### config.mk
export PLATFORM = asap7
export DESIGN_NAME = apu_pulse_gen3
export DESIGN_NICKNAME = d
export VERILOG_FILES = /design/src/rtl/apu_pkg.sv /design/src/rtl/apu_envelope_generator_gen2.sv /design/src/rtl/apu_length_counter_gen2.sv /design/src/rtl/apu_sweep_gen3.sv /design/src/rtl/apu_pulse_gen3.sv
export SDC_FILE = /design/constraint.sdc
export NUM_CORES = 1
export LEC_CHECK = 0
export ABC_AREA = 1
export BUFFER_PORTS_ARGS = -buffer_cell BUFx2_ASAP7_75t_R
export CAP_MARGIN = 20
export CORE_MARGIN = 1.2
export CORE_UTILIZATION = 68
export CORNER = TC
export DETAILED_ROUTE_END_ITERATION = 12
export PLACE_DENSITY = 0.95
export SLEW_MARGIN = 20
export SYNTH_ARGS = -nofsm -noshare
export SYNTH_HDL_FRONTEND = slang
export SYNTH_SLANG_ARGS = --single-unit
### constraint.sdc
# times in ps, capacitances in fF
create_clock -name clk -period 1480 [get_ports clk]
set_input_delay 148 -clock clk [delete_from_list [all_inputs] [get_ports clk]]
set_output_delay 148 -clock clk [all_outputs]
set_load 5 [all_outputs]
### src/rtl/apu_pkg.sv
// Shared APU definitions: register selects, duty step masks and the length-counter load table.
package apu_pkg;

    localparam logic [1:0] REG_CTRL  = 2'd0;
    localparam logic [1:0] REG_SWEEP = 2'd1;
    localparam logic [1:0] REG_LO    = 2'd2;
    localparam logic [1:0] REG_HI    = 2'd3;

    // Bit s of the mask is the sequencer output at step s.
    function automatic logic duty_bit(input logic [1:0] duty, input logic [2:0] step);
        logic [7:0] mask;
        case (duty)
            2'd0:    mask = 8'b1000_0000;
            2'd1:    mask = 8'b1100_0000;
            2'd2:    mask = 8'b1111_0000;
            default: mask = 8'b0011_1111;
        endcase
        return mask[step];
    endfunction

    function automatic logic [7:0] length_lookup(input logic [4:0] idx);
        logic [7:0] val;
        case (idx)
            5'd0:  val = 8'd10;   5'd1:  val = 8'd254;  5'd2:  val = 8'd20;   5'd3:  val = 8'd2;
            5'd4:  val = 8'd40;   5'd5:  val = 8'd4;    5'd6:  val = 8'd80;   5'd7:  val = 8'd6;
            5'd8:  val = 8'd160;  5'd9:  val = 8'd8;    5'd10: val = 8'd60;   5'd11: val = 8'd10;
            5'd12: val = 8'd14;   5'd13: val = 8'd12;   5'd14: val = 8'd26;   5'd15: val = 8'd14;
            5'd16: val = 8'd12;   5'd17: val = 8'd16;   5'd18: val = 8'd24;   5'd19: val = 8'd18;
            5'd20: val = 8'd48;   5'd21: val = 8'd20;   5'd22: val = 8'd96;   5'd23: val = 8'd22;
            5'd24: val = 8'd192;  5'd25: val = 8'd24;   5'd26: val = 8'd72;   5'd27: val = 8'd26;
            5'd28: val = 8'd16;   5'd29: val = 8'd28;   5'd30: val = 8'd32;   default: val = 8'd30;
        endcase
        return val;
    endfunction

endpackage

### src/rtl/apu_envelope_generator_gen2.sv
// Envelope: constant volume or a 15..0 decay clocked by the quarter-frame pulse, optionally looping.
module apu_envelope_generator_gen2 (
    input  logic       clk,
    input  logic       rst,
    input  logic       e_pulse,
    input  logic       wr_ctrl,
    input  logic [5:0] din,
    input  logic       restart,
    output logic [3:0] env_out
);
    logic       loop_flag, const_vol, start;
    logic [3:0] vol, divider, decay;

    always_ff @(posedge clk or posedge rst) begin
        if (rst) begin
            loop_flag <= 1'b0;
            const_vol <= 1'b0;
            vol       <= 4'd0;
            start     <= 1'b0;
            divider   <= 4'd0;
            decay     <= 4'd0;
        end else begin
            if (wr_ctrl) begin
                loop_flag <= din[5];
                const_vol <= din[4];
                vol       <= din[3:0];
            end
            if (restart) begin
                start <= 1'b1;
            end else if (e_pulse) begin
                if (start) begin
                    start   <= 1'b0;
                    decay   <= 4'd15;
                    divider <= vol;
                end else if (divider == 4'd0) begin
                    divider <= vol;
                    if (decay != 4'd0) decay <= decay - 4'd1;
                    else if (loop_flag) decay <= 4'd15;
                end else begin
                    divider <= divider - 4'd1;
                end
            end
        end
    end

    assign env_out = const_vol ? vol : decay;
endmodule

### src/rtl/apu_length_counter_gen2.sv
// Length counter: table load on the high-period write, half-frame countdown, forced clear when disabled.
module apu_length_counter_gen2
    import apu_pkg::*;
(
    input  logic       clk,
    input  logic       rst,
    input  logic       len_en,
    input  logic       l_pulse,
    input  logic       halt,
    input  logic       load,
    input  logic [4:0] load_idx,
    output logic       active
);
    logic [7:0] count;

    always_ff @(posedge clk or posedge rst) begin
        if (rst)                                      count <= 8'd0;
        else if (!len_en)                             count <= 8'd0;
        else if (load)                                count <= length_lookup(load_idx);
        else if (l_pulse && count != 8'd0 && !halt)   count <= count - 8'd1;
    end

    assign active = (count != 8'd0);
endmodule

### src/rtl/apu_sweep_gen3.sv
// Sweep unit: divider with reload flag, combinational target period and mute detection.
module apu_sweep_gen3 #(
    parameter int TIMER_W       = 11,
    parameter int NEG_ONES_COMP = 1
) (
    input  logic               clk,
    input  logic               rst_n,
    input  logic               l_pulse,
    input  logic               wr,
    input  logic [7:0]         din,
    input  logic [TIMER_W-1:0] period,
    output logic               mute,
    output logic               update,
    output logic [TIMER_W-1:0] target
);
    logic         en_r, neg_r, reload;
    logic [2:0]   p_r, s_r, divider;
    logic [TIMER_W-1:0] change;
    logic [TIMER_W:0]   sum, tgt_full;
    logic [TIMER_W+1:0] diff;

    assign change = period >> s_r;
    assign sum    = {1'b0, period} + {1'b0, change};
    assign diff   = {2'b00, period} - {2'b00, change}
                  - {{(TIMER_W+1){1'b0}}, (NEG_ONES_COMP != 0)};
    // Negative results clamp to zero rather than wrapping.
    assign tgt_full = neg_r ? (diff[TIMER_W+1] ? '0 : diff[TIMER_W:0]) : sum;
    assign target   = tgt_full[TIMER_W-1:0];
    assign mute     = (period < TIMER_W'(8)) || (!neg_r && tgt_full[TIMER_W]);
    assign update   = l_pulse && (divider == 3'd0) && en_r && (s_r != 3'd0) && !mute;

    // A coincident register write lands while the half-frame step uses the old values.
    always_ff @(posedge clk or negedge rst_n) begin
        if (!rst_n) begin
            en_r    <= 1'b0;
            p_r     <= 3'd0;
            neg_r   <= 1'b0;
            s_r     <= 3'd0;
            divider <= 3'd0;
            reload  <= 1'b0;
        end else begin
            if (l_pulse) begin
                if (divider == 3'd0 || reload) divider <= p_r;
                else                           divider <= divider - 3'd1;
            end
            if (wr) begin
                {en_r, p_r, neg_r, s_r} <= din;
                reload <= 1'b1;
            end else if (l_pulse && (divider == 3'd0 || reload)) begin
                reload <= 1'b0;
            end
        end
    end
endmodule

### src/rtl/apu_pulse_gen3.sv
// Pulse (square) channel: timer, 8-step duty sequencer, optional sweep, envelope and length counter.
module apu_pulse_gen3
    import apu_pkg::*;
#(
    parameter int TIMER_W       = 11,
    parameter int SWEEP_EN      = 1,
    parameter int NEG_ONES_COMP = 1
) (
    input  logic               clk,
    input  logic               rst,
    input  logic               pulse_en,
    input  logic               apu_clk,
    input  logic               l_pulse,
    input  logic               e_pulse,
    input  logic [1:0]         a_in,
    input  logic [7:0]         from_cpu,
    input  logic               wren,
    output logic [3:0]         pulse_out,
    output logic               active_out,
    output logic [TIMER_W-1:0] period_out
);
    logic wr_ctrl, wr_sweep, wr_lo, wr_hi;
    logic [TIMER_W-1:0] period, period_nxt, count, sw_target;
    logic [1:0] duty;
    logic [2:0] step;
    logic halt, timer_pulse, seq_bit, sw_mute, sw_update, mute, sweep_upd;
    logic [3:0] env;

    assign wr_ctrl  = wren && (a_in == REG_CTRL);
    assign wr_sweep = wren && (a_in == REG_SWEEP) && (SWEEP_EN != 0);
    assign wr_lo    = wren && (a_in == REG_LO);
    assign wr_hi    = wren && (a_in == REG_HI);

    apu_sweep_gen3 #(.TIMER_W(TIMER_W), .NEG_ONES_COMP(NEG_ONES_COMP)) u_sweep (
        .clk(clk), .rst_n(rst), .l_pulse(l_pulse), .wr(wr_sweep), .din(from_cpu),
        .period(period), .mute(sw_mute), .update(sw_update), .target(sw_target)
    );

    assign mute      = (SWEEP_EN != 0) && sw_mute;
    assign sweep_upd = (SWEEP_EN != 0) && sw_update;

    // CPU bytes override the sweep result only in the bits they write.
    always_comb begin
        period_nxt = period;
        if (sweep_upd) period_nxt = sw_target;
        if (wr_lo)     period_nxt[7:0] = from_cpu;
        if (wr_hi)     period_nxt[TIMER_W-1:8] = from_cpu[TIMER_W-9:0];
    end

    assign timer_pulse = apu_clk && (count == '0);

    always_ff @(posedge clk or negedge rst) begin
        if (!rst) begin
            period <= '0;
            count  <= '0;
            duty   <= 2'd0;
            halt   <= 1'b0;
            step   <= 3'd0;
        end else begin
            period <= period_nxt;
            if (apu_clk) count <= timer_pulse ? period : count - 1'b1;
            if (wr_ctrl) begin
                duty <= from_cpu[7:6];
                halt <= from_cpu[5];
            end
            if (wr_hi)            step <= 3'd0;
            else if (timer_pulse) step <= step - 3'd1;
        end
    end

    assign seq_bit = duty_bit(duty, step);

    apu_envelope_generator_gen2 u_env (
        .clk(clk), .rst(~rst), .e_pulse(e_pulse), .wr_ctrl(wr_ctrl),
        .din(from_cpu[5:0]), .restart(wr_hi), .env_out(env)
    );

    apu_length_counter_gen2 u_len (
        .clk(clk), .rst(~rst), .len_en(pulse_en), .l_pulse(l_pulse), .halt(halt),
        .load(wr_hi), .load_idx(from_cpu[7:3]), .active(active_out)
    );

    assign pulse_out  = env & {4{seq_bit & active_out & ~mute}};
    assign period_out = period;
endmodule
==> results of run 1 <==
## power by group through the flow
stage / logic [W] / registers, W / clock network, W
2_1_floorplan: 0.000292 / 0.0000843 / 0
3_3_place_gp: 0.000299 / 0.0000988 / 0
3_5_place_dp: 0.000305 / 0.0000996 / 0
4_1_cts: 0.000306 / 0.0000983 / 0.0000410
5_1_grt: 0.000321 / 0.000100 / 0.0000428
6_report: 0.000309 / 0.0000989 / 0.0000409
## per-layer routing
metal | track usage [%] | wire length (um) | share of wire (%)
M3 | 25.6 | 962 | 53
M7 | 0 | 0 | 0
M4 | 2.32 | 222 | 12
M5 | 3.30 | 57 | 3.1
M2 | 26.4 | 582 | 32
M6 | 0 | 0 | 0
## worst max-delay path, delay by kind of cell (launching register included)
family | cells | cell delay, ps
compound gates | 9 | 235
fa+ha+maj | 2 | 79
buf+inv | 4 | 172
flops | 1 | 129
simple gates | 6 | 123
## cell type report
type / count / area (um2)
Multi-Input combinational cell: 532 / 56.6
Fill cell: 567 / 30.6
Sequential cell: 62 / 23.5
Inverter: 116 / 5.32
Tie cell: 62 / 2.71
Timing Repair Buffer: 34 / 2.51
Tap cell: 82 / 2.39
Clock buffer: 13 / 1.60
Clock inverter: 3 / 0.277
## metrics by stage
step / hold slack [ps] / setup WS [ps]
2_1_floorplan: 55.9 / 784
3_3_place_gp: 58.0 / 612
3_5_place_dp: 59.2 / 602
4_1_cts: 58.6 / 531
5_1_grt: 60.8 / 496
6_report: 58.7 / 524
## final timing paths
check | cells after the start | slack, ps | end
min in group asynchronous | 2 | 121 | period_out[1]$_DFFE_PN0P_
hold reg to reg | 1 | 59 | u_env.divider[1]$_DFFE_PN0P_
setup / recovery | 21 | 524 | pulse_out[2]
setup reg to reg | 22 | 645 | period_out[1]$_DFFE_PN0P_
max in group asynchronous | 2 | 1301 | period_out[3]$_DFFE_PN0P_
hold / removal | 1 | 59 | u_env.divider[1]$_DFFE_PN0P_
## registers in the layout, summed over array words and instances (netlist names)
register / count
count: 11
duty: 2
period_out: 11
step: 3
u_env.const_vol: 1
u_env.decay: 4
u_env.divider: 4
u_env.loop_flag: 1
u_env.start: 1
u_env.vol: 4
u_len.count: 8
u_sweep.divider: 3
u_sweep.en_r: 1
u_sweep.neg_r: 1
u_sweep.p_r: 3
u_sweep.reload: 1
u_sweep.s_r: 3
## Yosys cell counts, drive strengths merged (5+ instances only)
library cell | count | share of area [%]
INV | 116 | 6.0
NAND2 | 89 | 9.1
NOR2 | 82 | 8.6
AO21 | 79 | 7.8
OAI21 | 63 | 8.3
DFFASRHQN | 62 | 27
AOI21 | 57 | 7.5
BUF | 33 | 3.5
AND3 | 21 | 2.1
OA21 | 19 | 2.2
XOR2 | 18 | 3.3
AND2 | 17 | 1.7
OA211 | 12 | 1.6
NAND3 | 10 | 2.0
OAI22 | 8 | 1.3
OR3 | 8 | 0.79
NOR3 | 7 | 1.3
AO32 | 6 | 0.79
FA | 6 | 1.4
OR2 | 5 | 0.49
XNOR2 | 5 | 0.91
## kinds of logic (layout without fill, tap and decap cells)
group	after synthesis	in the layout
flip-flops	62	62
other	1	62
buffers and inverters	149	166
AND/OR/NAND/NOR	247	247
XOR/XNOR	23	23
adder cells (fa/ha/maj)	8	8
AO/OA/AOI/OAI	254	254
==> out/qor.yml, run 1 <==
ant_nets: 0
die_w_um: 13.8
crit_path_max_fanout: 17
worstPathRequired_ps: 1332
async_reset_ff_share_pct: 100
hold_viol: 0
drive_gt1_share_pct: 18.9
globalRouteTotalUtil_pct: 11.9
final.period_utilization_pct: 64.6
clockBufferDepth: 2
synthCells: 744
synth-seq-cells: 62
initial_core_util_pct: 70.6
p_per_area_nw_per_um2: 4720
coreArea_um2: 126
p_leak_nw: 62.6
die_y_um: 13.8
first_global_vias: 6223
vias_per_cell: 7.49
layout_common_cells: "103 x INVx1, 84 x NAND2x1, 79 x AO21x1"
critPathLaunchType: "flip-flop"
wirelength_mm: 1.83
instances_no_fill: 904
synth_compound_gate_area_share_pct: 31.1
synth_comb_area_leader: "compound AO/OA/AOI/OAI gates"
drt-initial-drc-count: 140
worstSetupPathType: "reg2out"
grt_max_degree: 63
worst_setup_path_end_kind: "output port"
syn_area_um2: 88.6
setup-violations-final: 0
synth_xor_area_share_pct: 4.16
clock-sinks: 62
slew_headroom_pct: 29.6
vias: 6775
final_common_cell: "INVx1"
synth-simple-area-share_pct: 26.9
rsz0062_at_grt: "false"
ys_types: 43
status: "completed"
cts_root_buf: "BUFx4"
grt_pass1_wl_mm: 3.02
drc_errors: 0
final_cell_area_um2: 94.9
critPathMaxStageDelay_ps: 129
hold_path.class: "reg2reg"
critPathArrivalTime_ps: 808
io_buffers: 32
dp_hpwl_mm: 1.42
wire_per_inst_um: 2.02
synth_area_per_cell_um2: 0.119
design.die.area_um2: 191
crit_start: "u_sweep.s_r[2]$_DFFE_PN0P_"
cts_resized: 0
io_pins: 33
final_util_pct: 75.6
globalplace.congestion: 0.630
finClkSkew_ps: 3.93
worstMarginPinSlew_ps: 225
fmax_ghz: 1.05
postCtsSetupRepairBufs: 0
gr-total-overflow: 0
fin_nets: 840
power_w: 0.000448
finalSetupTns_ps: 0
yosys_most_used_dff: "DFFASRHQNx1"
seq_area_frac_synth_pct: 26.5
pwr-share-comb_pct: 68.8
period_needed_ps: 956
cts.clk_slew.worst_paths_ps: 23
clkPwrFrac_pct: 9.1
peakVddDrop_v: 0.00144
dpl_cell_area_um2: 93.0
dr.pass1.iters: 4
reg2reg_from: "u_sweep.s_r[2]$_DFFE_PN0P_"
cp_slowest_cell: "DFFASRHQNx1"
htree_num_levels: 3
slew_viol_final: 0
cp_cell_sequence: "INVx1 > NOR2x1 > OAI21x1 > INVx1 > NOR2x2 > AOI21x1 > FAx1 > OA21x2 > OAI21x1 > AO21x1 > NAND2x1 > NOR2x1 > OA22x2 > FAx1 > INVx1 > AND3x1 > OA21x2 > AO21x1 > NOR2x1 > OA211x2 > BUFx2"
p_seq_share_pct: 22.1
yosysWarnings: 1
p_sw_w: 0.000232
area_delta_synth_final_pct: 7.13
drv_cap: 0
cts_tree: "done"
diodes: 0
cts_inserted_buffers: 9
cts_hold_buf: 0
p_int_w: 0.000216
rows: 41
synthAdderAreaFrac_pct: 1.68
dp.cells: 888
clk_latency_ps: 63
hold_start: "u_env.divider[1]$_DFFE_PN0P_"
switching_share_pct: 51.8
Note: power is estimated with default switching activity, not from simulation.
==> run 2, diff against run 1 <==
--- a/config.mk
+++ b/config.mk
@@ -9,10 +9,10 @@
 export BUFFER_PORTS_ARGS = -buffer_cell BUFx2_ASAP7_75t_R
 export CAP_MARGIN = 20
 export CORE_MARGIN = 1.2
-export CORE_UTILIZATION = 68
+export CORE_UTILIZATION = 57
 export CORNER = TC
 export DETAILED_ROUTE_END_ITERATION = 12
-export PLACE_DENSITY = 0.95
+export PLACE_DENSITY = 0.89
 export SLEW_MARGIN = 20
 export SYNTH_ARGS = -nofsm -noshare
 export SYNTH_HDL_FRONTEND = slang
==> constraint.sdc (replaced) <==
# times in ps, capacitances in fF
create_clock -name clk -period 798 [get_ports clk]
set_input_delay 79.8 -clock clk [delete_from_list [all_inputs] [get_ports clk]]
set_output_delay 79.8 -clock clk [all_outputs]
set_load 5 [all_outputs]
==> out/qor.yml, run 2 (synthesis gave the netlist of run 1 again) <==
design.die.area_um2: 221  # +16%
fin_nets: 846  # +0.71%
worst_r2r_path_depth: 21  # -4.5%
io_pins: 33  # unchanged
dr.pass1.iters: 4  # unchanged
worst_setup_path_end_kind: "output port"
dpl_cell_area_um2: 93.8  # +0.82%
slew_viol_final: 0  # unchanged
drive_gt1_share_pct: 19.4  # +0.59 points
clk_latency_ps: 65  # about the same
worstMarginPinSlew_ps: 207  # -18.1 ps
cts_hold_buf: 0  # unchanged
grt_max_degree: 63  # unchanged
postCtsSetupRepairBufs: 0  # unchanged
crit_buf_inv: 3  # -1
rsz0062_at_grt: "false"
worstHoldPathCells: 2  # +1
clockBufferDepth: 2  # unchanged
cp_cell_sequence: "BUFx3 > NAND2x2 > NOR3x1 > NOR2x2 > AOI21x1 > FAx1 > OA21x2 > OAI21x1 > AO21x1 > NAND2x1 > NOR2x1 > OA22x2 > FAx1 > INVx1 > AND3x1 > OA21x2 > AO21x1 > NOR2x1 > OA211x2 > BUFx2"
globalRouteTotalUtil_pct: 9.71  # -2.2 points
critPathMaxStageDelay_ps: 70  # -59 ps
gr-total-overflow: 0  # unchanged
crit_family: "compound AO/OA/AOI/OAI gates"
peakVddDrop_v: 0.00242  # +68%
cts_tree: "done"
initial_core_util_pct: 58.7  # -12 points
coreArea_um2: 151  # +20%
finClkSkew_ps: 4.38  # +0.444 ps
setup-violations-final: 0  # unchanged
slew_headroom_pct: 35.2  # +5.7 points
wirelength_mm: 1.75  # -4.3%
htree_num_levels: 3  # unchanged
finalSetupTns_ps: 0  # unchanged
ant_nets: 0  # unchanged
cts_resized: 0  # unchanged
power_w: 0.000820  # +83%
die_w_um: 14.9  # +7.6%
drt-initial-drc-count: 151  # +7.9%
vias_per_cell: 7.22  # -3.7%
cp_slowest_cell: "DFFASRHQNx1"
drv_cap: 0  # unchanged
critPathLaunchType: "flip-flop"
final_cell_area_um2: 95.6  # +0.75%
clock-sinks: 62  # unchanged
fmax_ghz: 1.31
wire_per_inst_um: 1.90  # -5.8%
grt_pass1_wl_mm: 2.85  # -5.6%
diodes: 0  # unchanged
globalplace.congestion: 0.623  # -1.1%
cts_inserted_buffers: 9  # unchanged
setup_slack_ps: 31.9  # -492 ps
pre_cts_slack_ps: 101  # -502 ps
first_global_vias: 6037  # -3.0%
vias: 6628  # -2.2%
area_delta_synth_final_pct: 7.93
cts.clk_slew.worst_paths_ps: 24  # about the same
worstSetupPathType: "reg2out"
status: "completed"
final.period_utilization_pct: 96.0
hold_path.class: "in2reg"
final_common_cell: "INVx1"
crit_path_max_fanout: 16  # -1
rows: 45  # +9.8%
cts_root_buf: "BUFx4"
die_y_um: 14.9  # +7.6%
layout_common_cells: "103 x INVx1, 84 x NAND2x1, 79 x AO21x1"
period_needed_ps: 766
hold_viol: 0  # unchanged
cp.depth: 20  # -4.8%
p_leak_nw: 62.8  # +0.33%
critPathArrivalTime_ps: 686  # -122 ps
p_per_area_nw_per_um2: 8580  # +82%
io_buffers: 32  # unchanged
drc_errors: 0  # unchanged
worstPathRequired_ps: 718  # -614 ps
dp_hpwl_mm: 1.37  # -3.3%
==> run 2: through the flow <==
stage               util (%)  hold WS (ps)  instances
CTS                     63.4          27.9        918
global placement        62.1          57.9        902
detailed placement      62.1          57.8        902
floorplan                  -          55.9        805
finish                  63.4          29.9        918
global route            63.4          24.7        918
==> run 2: final timing paths <==
path	startpoint	end	slack, ps
setup / recovery	u_sweep.s_r[1]$_DFFE_PN0P_	pulse_out[2]	32
hold / removal	l_pulse	u_sweep.divider[0]$_DFFE_PN0P_	30
hold reg to reg	u_len.count[7]$_DFFE_PN0P_	u_len.count[7]$_DFFE_PN0P_	58
min in group asynchronous	rst	u_env.decay[2]$_DFFE_PN0P_	53
setup reg to reg	u_sweep.s_r[1]$_DFFE_PN0P_	period_out[6]$_DFFE_PN0P_	97
max in group asynchronous	rst	u_sweep.neg_r$_DFFE_PN0P_	692
==> run 2: area by class of cell <==
| class | count | area, um2 |
|---|---|---|
| tie | 62 | 2.71 |
| tap | 90 | 2.62 |
| clock buffer | 10 | 1.09 |
| timing repair buffer | 40 | 3.03 |
| clock inverter | 6 | 0.744 |
| inverter | 116 | 5.32 |
| fill | 785 | 55.3 |
| multi-input combinational | 532 | 56.6 |
| sequential | 62 | 23.5 |
==> run 2: routing by layer <==
metal	share of wire, %	wire, um	track usage [%]
M2	36	628	22.3
M3	50	881	20.1
M4	10	182	1.51
M5	2.9	51	3.00
M6	0.17	3	0
M7	0	0	0
==> run 2: where the power goes <==
group	internal, W	switching [W]
sequential	0.000128	0.0000474
combinational	0.000236	0.000342
clock	0.0000282	0.0000385
==> run 3, diff against run 2 <==
--- a/config.mk
+++ b/config.mk
@@ -12,8 +12,11 @@
 export CORE_UTILIZATION = 57
 export CORNER = TC
 export DETAILED_ROUTE_END_ITERATION = 12
+export GPL_ROUTABILITY_DRIVEN = 0
 export PLACE_DENSITY = 0.89
 export SLEW_MARGIN = 20
 export SYNTH_ARGS = -nofsm -noshare
 export SYNTH_HDL_FRONTEND = slang
+export SYNTH_HIERARCHICAL = 1
+export SYNTH_MINIMUM_KEEP_SIZE = 0
 export SYNTH_SLANG_ARGS = --single-unit
==> out/qor.yml, run 3 <==
worstMarginPinSlew_ps: 223  # +15.3 ps
nFillCells: 855  # +8.9%
design.die.area_um2: 245  # +11%
diodes: 0  # unchanged
wl_m3_mm: 1.03  # +17%
instances_no_fill: 1012  # +10%
routed.top_layer: "M5"
vias_per_cell: 7.20  # -0.24%
hold_path.class: "in2reg"
cp_slowest_cell: "DFFASRHQNx1"
synth_area_per_cell_um2: 0.120  # +1.0%
setup-violations-final: 0  # unchanged
crit_path_max_fanout: 25  # +9
critPathMaxStageDelay_ps: 69  # about the same
grt_pass1_wl_mm: 3.18  # +12%
dpl_cell_area_um2: 105  # +12%
ys_types: 41  # -4.7%
synth_compound_gate_area_share_pct: 29.0  # -2.1 points
p_leak_nw: 72.1  # +15%
drc_errors: 0  # unchanged
status: "completed"
period_needed_ps: 772  # +5.94 ps
critPathLaunchType: "flip-flop"
slew_viol_final: 0  # unchanged
drive_gt1_share_pct: 20.4  # +0.97 points
slew_headroom_pct: 30.5  # -4.8 points
globalRouteTotalUtil_pct: 9.74  # +0.030 points
worstPathRequired_ps: 718  # about the same
yosysWarnings: 35  # +34
synthCells: 833  # +12%
clock-sinks: 63  # +1.6%
final.period_utilization_pct: 96.7  # +0.74 points
synth_top_area_share_pct: 23.8  # -2.7 points
final-seq-area_um2: 23.9  # +1.6%
layout_common_cells: "122 x OAI21x1, 98 x INVx1, 97 x NOR2x1"
worst_setup_path_end_kind: "output port"
yosys_most_used_dff: "DFFASRHQNx1"
fmax_ghz: 1.30  # -0.77%
syn_area_um2: 100  # +13%
ys_top_cells_by_area: "DFFASRHQNx1 24%, OAI21x1 14%, NOR2x1 8.5%"
hold_viol: 0  # unchanged
area_delta_synth_final_pct: 7.20
multi_input_area_um2: 66.9  # +18%
finalSetupTns_ps: 0  # unchanged
worstSetupPathType: "reg2out"
yosysMostFrequentCell: "OAI21x1"
fin_nets: 934  # +10%
wire_per_inst_um: 1.90  # -0.20%
seq_area_frac_synth_pct: 23.8  # -2.7 points
rows: 48  # +6.7%
ant_nets: 0  # unchanged
path_common_cell: "INVx1"
peakVddDrop_v: 0.00198  # -18%
rsz0062_at_grt: "false"
drt-initial-drc-count: 162  # +7.3%
drv_cap: 0  # unchanged
whs_ps: 38.2  # +8.35 ps
cts_tree: "done"
critPathArrivalTime_ps: 692  # +6 ps
clockBufferDepth: 2  # unchanged
synth-simple-area-share_pct: 33.8  # +6.9 points
vias: 7289  # +10%
async_reset_ff_share_pct: 100  # unchanged
htree_num_levels: 3  # unchanged
route.m4.wl_um: 185  # +1.6%
grt_max_degree: 42  # -33%
first_global_vias: 6683  # +11%
io_pins: 33  # unchanged
yosys-top-cells-count: "122 x OAI21x1, 102 x INVx1, 97 x NOR2x1, 75 x NAND2x1"
wl_m2_um: 672  # +7.0%
dp_hpwl_mm: 1.53  # +12%
synth_comb_area_leader: "simple AND/OR/NAND/NOR gates"
final_common_cell: "OAI21x1"
io_buffers: 32  # unchanged
synth.largest_area_cell: "DFFASRHQNx1"
synth-seq-cells: 63  # +1.6%
cts.clk_slew.worst_paths_ps: 22  # -2 ps
reg2reg_slack_ps: 110  # +13 ps
clk_latency_ps: 62  # -2 ps
die_w_um: 15.7  # +5.3%
initial_core_util_pct: 58.7  # about the same
synth_xor_area_share_pct: 2.72  # -1.4 points
cts_root_buf: "BUFx4"
wirelength_mm: 1.92  # +10%
dr.pass1.iters: 4  # unchanged
dp.cells: 993  # +10%
cp_cell_sequence: "BUFx4 > AOI21x1 > INVx1 > AOI21x1 > OAI21x1 > NAND2x1 > OAI21x1 > AO21x1 > INVx1 > OA21x2 > NOR2x1 > OA22x2 > FAx1 > INVx1 > AO21x1 > AO21x1 > AO32x1 > INVx1 > NAND2x1 > OR3x2 > NOR3x1 > BUFx2"
die_y_um: 15.7  # +5.3%
gr-total-overflow: 0  # unchanged
final_cell_area_um2: 107  # +12%
cts_inserted_buffers: 9  # unchanged
coreArea_um2: 171  # +13%
p_per_area_nw_per_um2: 8250  # -3.8%
finClkSkew_ps: 4.54  # +0.165 ps
synthAdderAreaFrac_pct: 1.22  # -0.46 points
## run 3: changes by cell type in the layout (fill, tap and decap cells not counted), moves of 9 or more
cell / before / now
AO21x1: 79 / 48
AND2x2: 16 / 38
OA211x2: 12 / 2
NAND3x1: 9 / 20
NOR2x1: 75 / 97
NAND2x1: 84 / 75
OR3x1: 8 / 18
OAI21x1: 63 / 122
## run 3: final cells by class
type | count | share of cell area [%]
Timing Repair Buffer | 47 | 3.46
Clock buffer | 13 | 1.53
Inverter | 115 | 5.05
Tie cell | 63 | 2.57
Sequential cell | 63 | 22.2
Tap cell | 96 | 2.61
Clock inverter | 3 | 0.258
Multi-Input combinational cell | 612 | 62.3
## run 3: report_power, final
part	switching [W]	internal [W]
Combinational	0.000411	0.000244
Clock	0.0000359	0.0000398
Sequential	0.0000356	0.000120
Total	0.000483	0.000403
## run 3: timing repair
item	4_1_cts	5_1_grt
setup buffers	2	1
endpoints found under the setup margin	4	4
resized for setup	0	7
hold buffers	0	0
## run 3: logic make-up (layout without fill, tap and decap cells)
family                     count (synthesis)  after routing
and+or+nand+nor                          328            328
AOI/OAI and AO/OA                        261            261
buffers and inverters                    154            178
DFF                                       63             63
xor gates and xnor gates                  17             17
adders and majority gates                  6              6
other                                      4             63
## run 3: per-layer routing
layer  track usage [%]  vias up
M1                   -     2794
M2                22.6     4041
M3                20.9      422
M4                1.78       32
M5                1.67        0
M6                   0        0
M7                   0        -
## run 3: metrics by stage
step / worst slack, ps / util, % / power (W)
after global placement: 57.8 / 61.5 / 0.000799
after CTS: 3.47 / 62.8 / 0.000884
after floorplan: 85.7 / - / 0.000742
after detailed placement: 52.6 / 61.5 / 0.000807
after global routing: 0.912 / 62.9 / 0.000921
final: 26.0 / 62.9 / 0.000886
## run 3: worst max-delay path, delay by kind of cell, from the launching register on
kind	cells	cell delay, ps
buf+inv	6	157
compound gates	10	248
fa+ha+maj	1	30
flops	1	69
simple gates	5	113
## run 3: path summary, 6_finish.rpt
path / from / to / cells after the start
worst max-delay path: u_sweep/s_r[1]$_DFFE_PN0P_ / pulse_out[0] / 22
worst min-delay path: l_pulse / u_sweep/divider[1]$_DFFE_PN0P_ / 2
worst max register to register: period_out[7]$_DFFE_PN0P_ / period_out[2]$_DFFE_PN0P_ / 19
worst min register to register: period_out[10]$_DFFE_PN0P_ / count[10]$_DFFE_PN0P_ / 1
max in group asynchronous: rst / u_env/start$_DFFE_PP0P_ / 3
min in group asynchronous: rst / step[2]$_DFFE_PN0P_ / 1
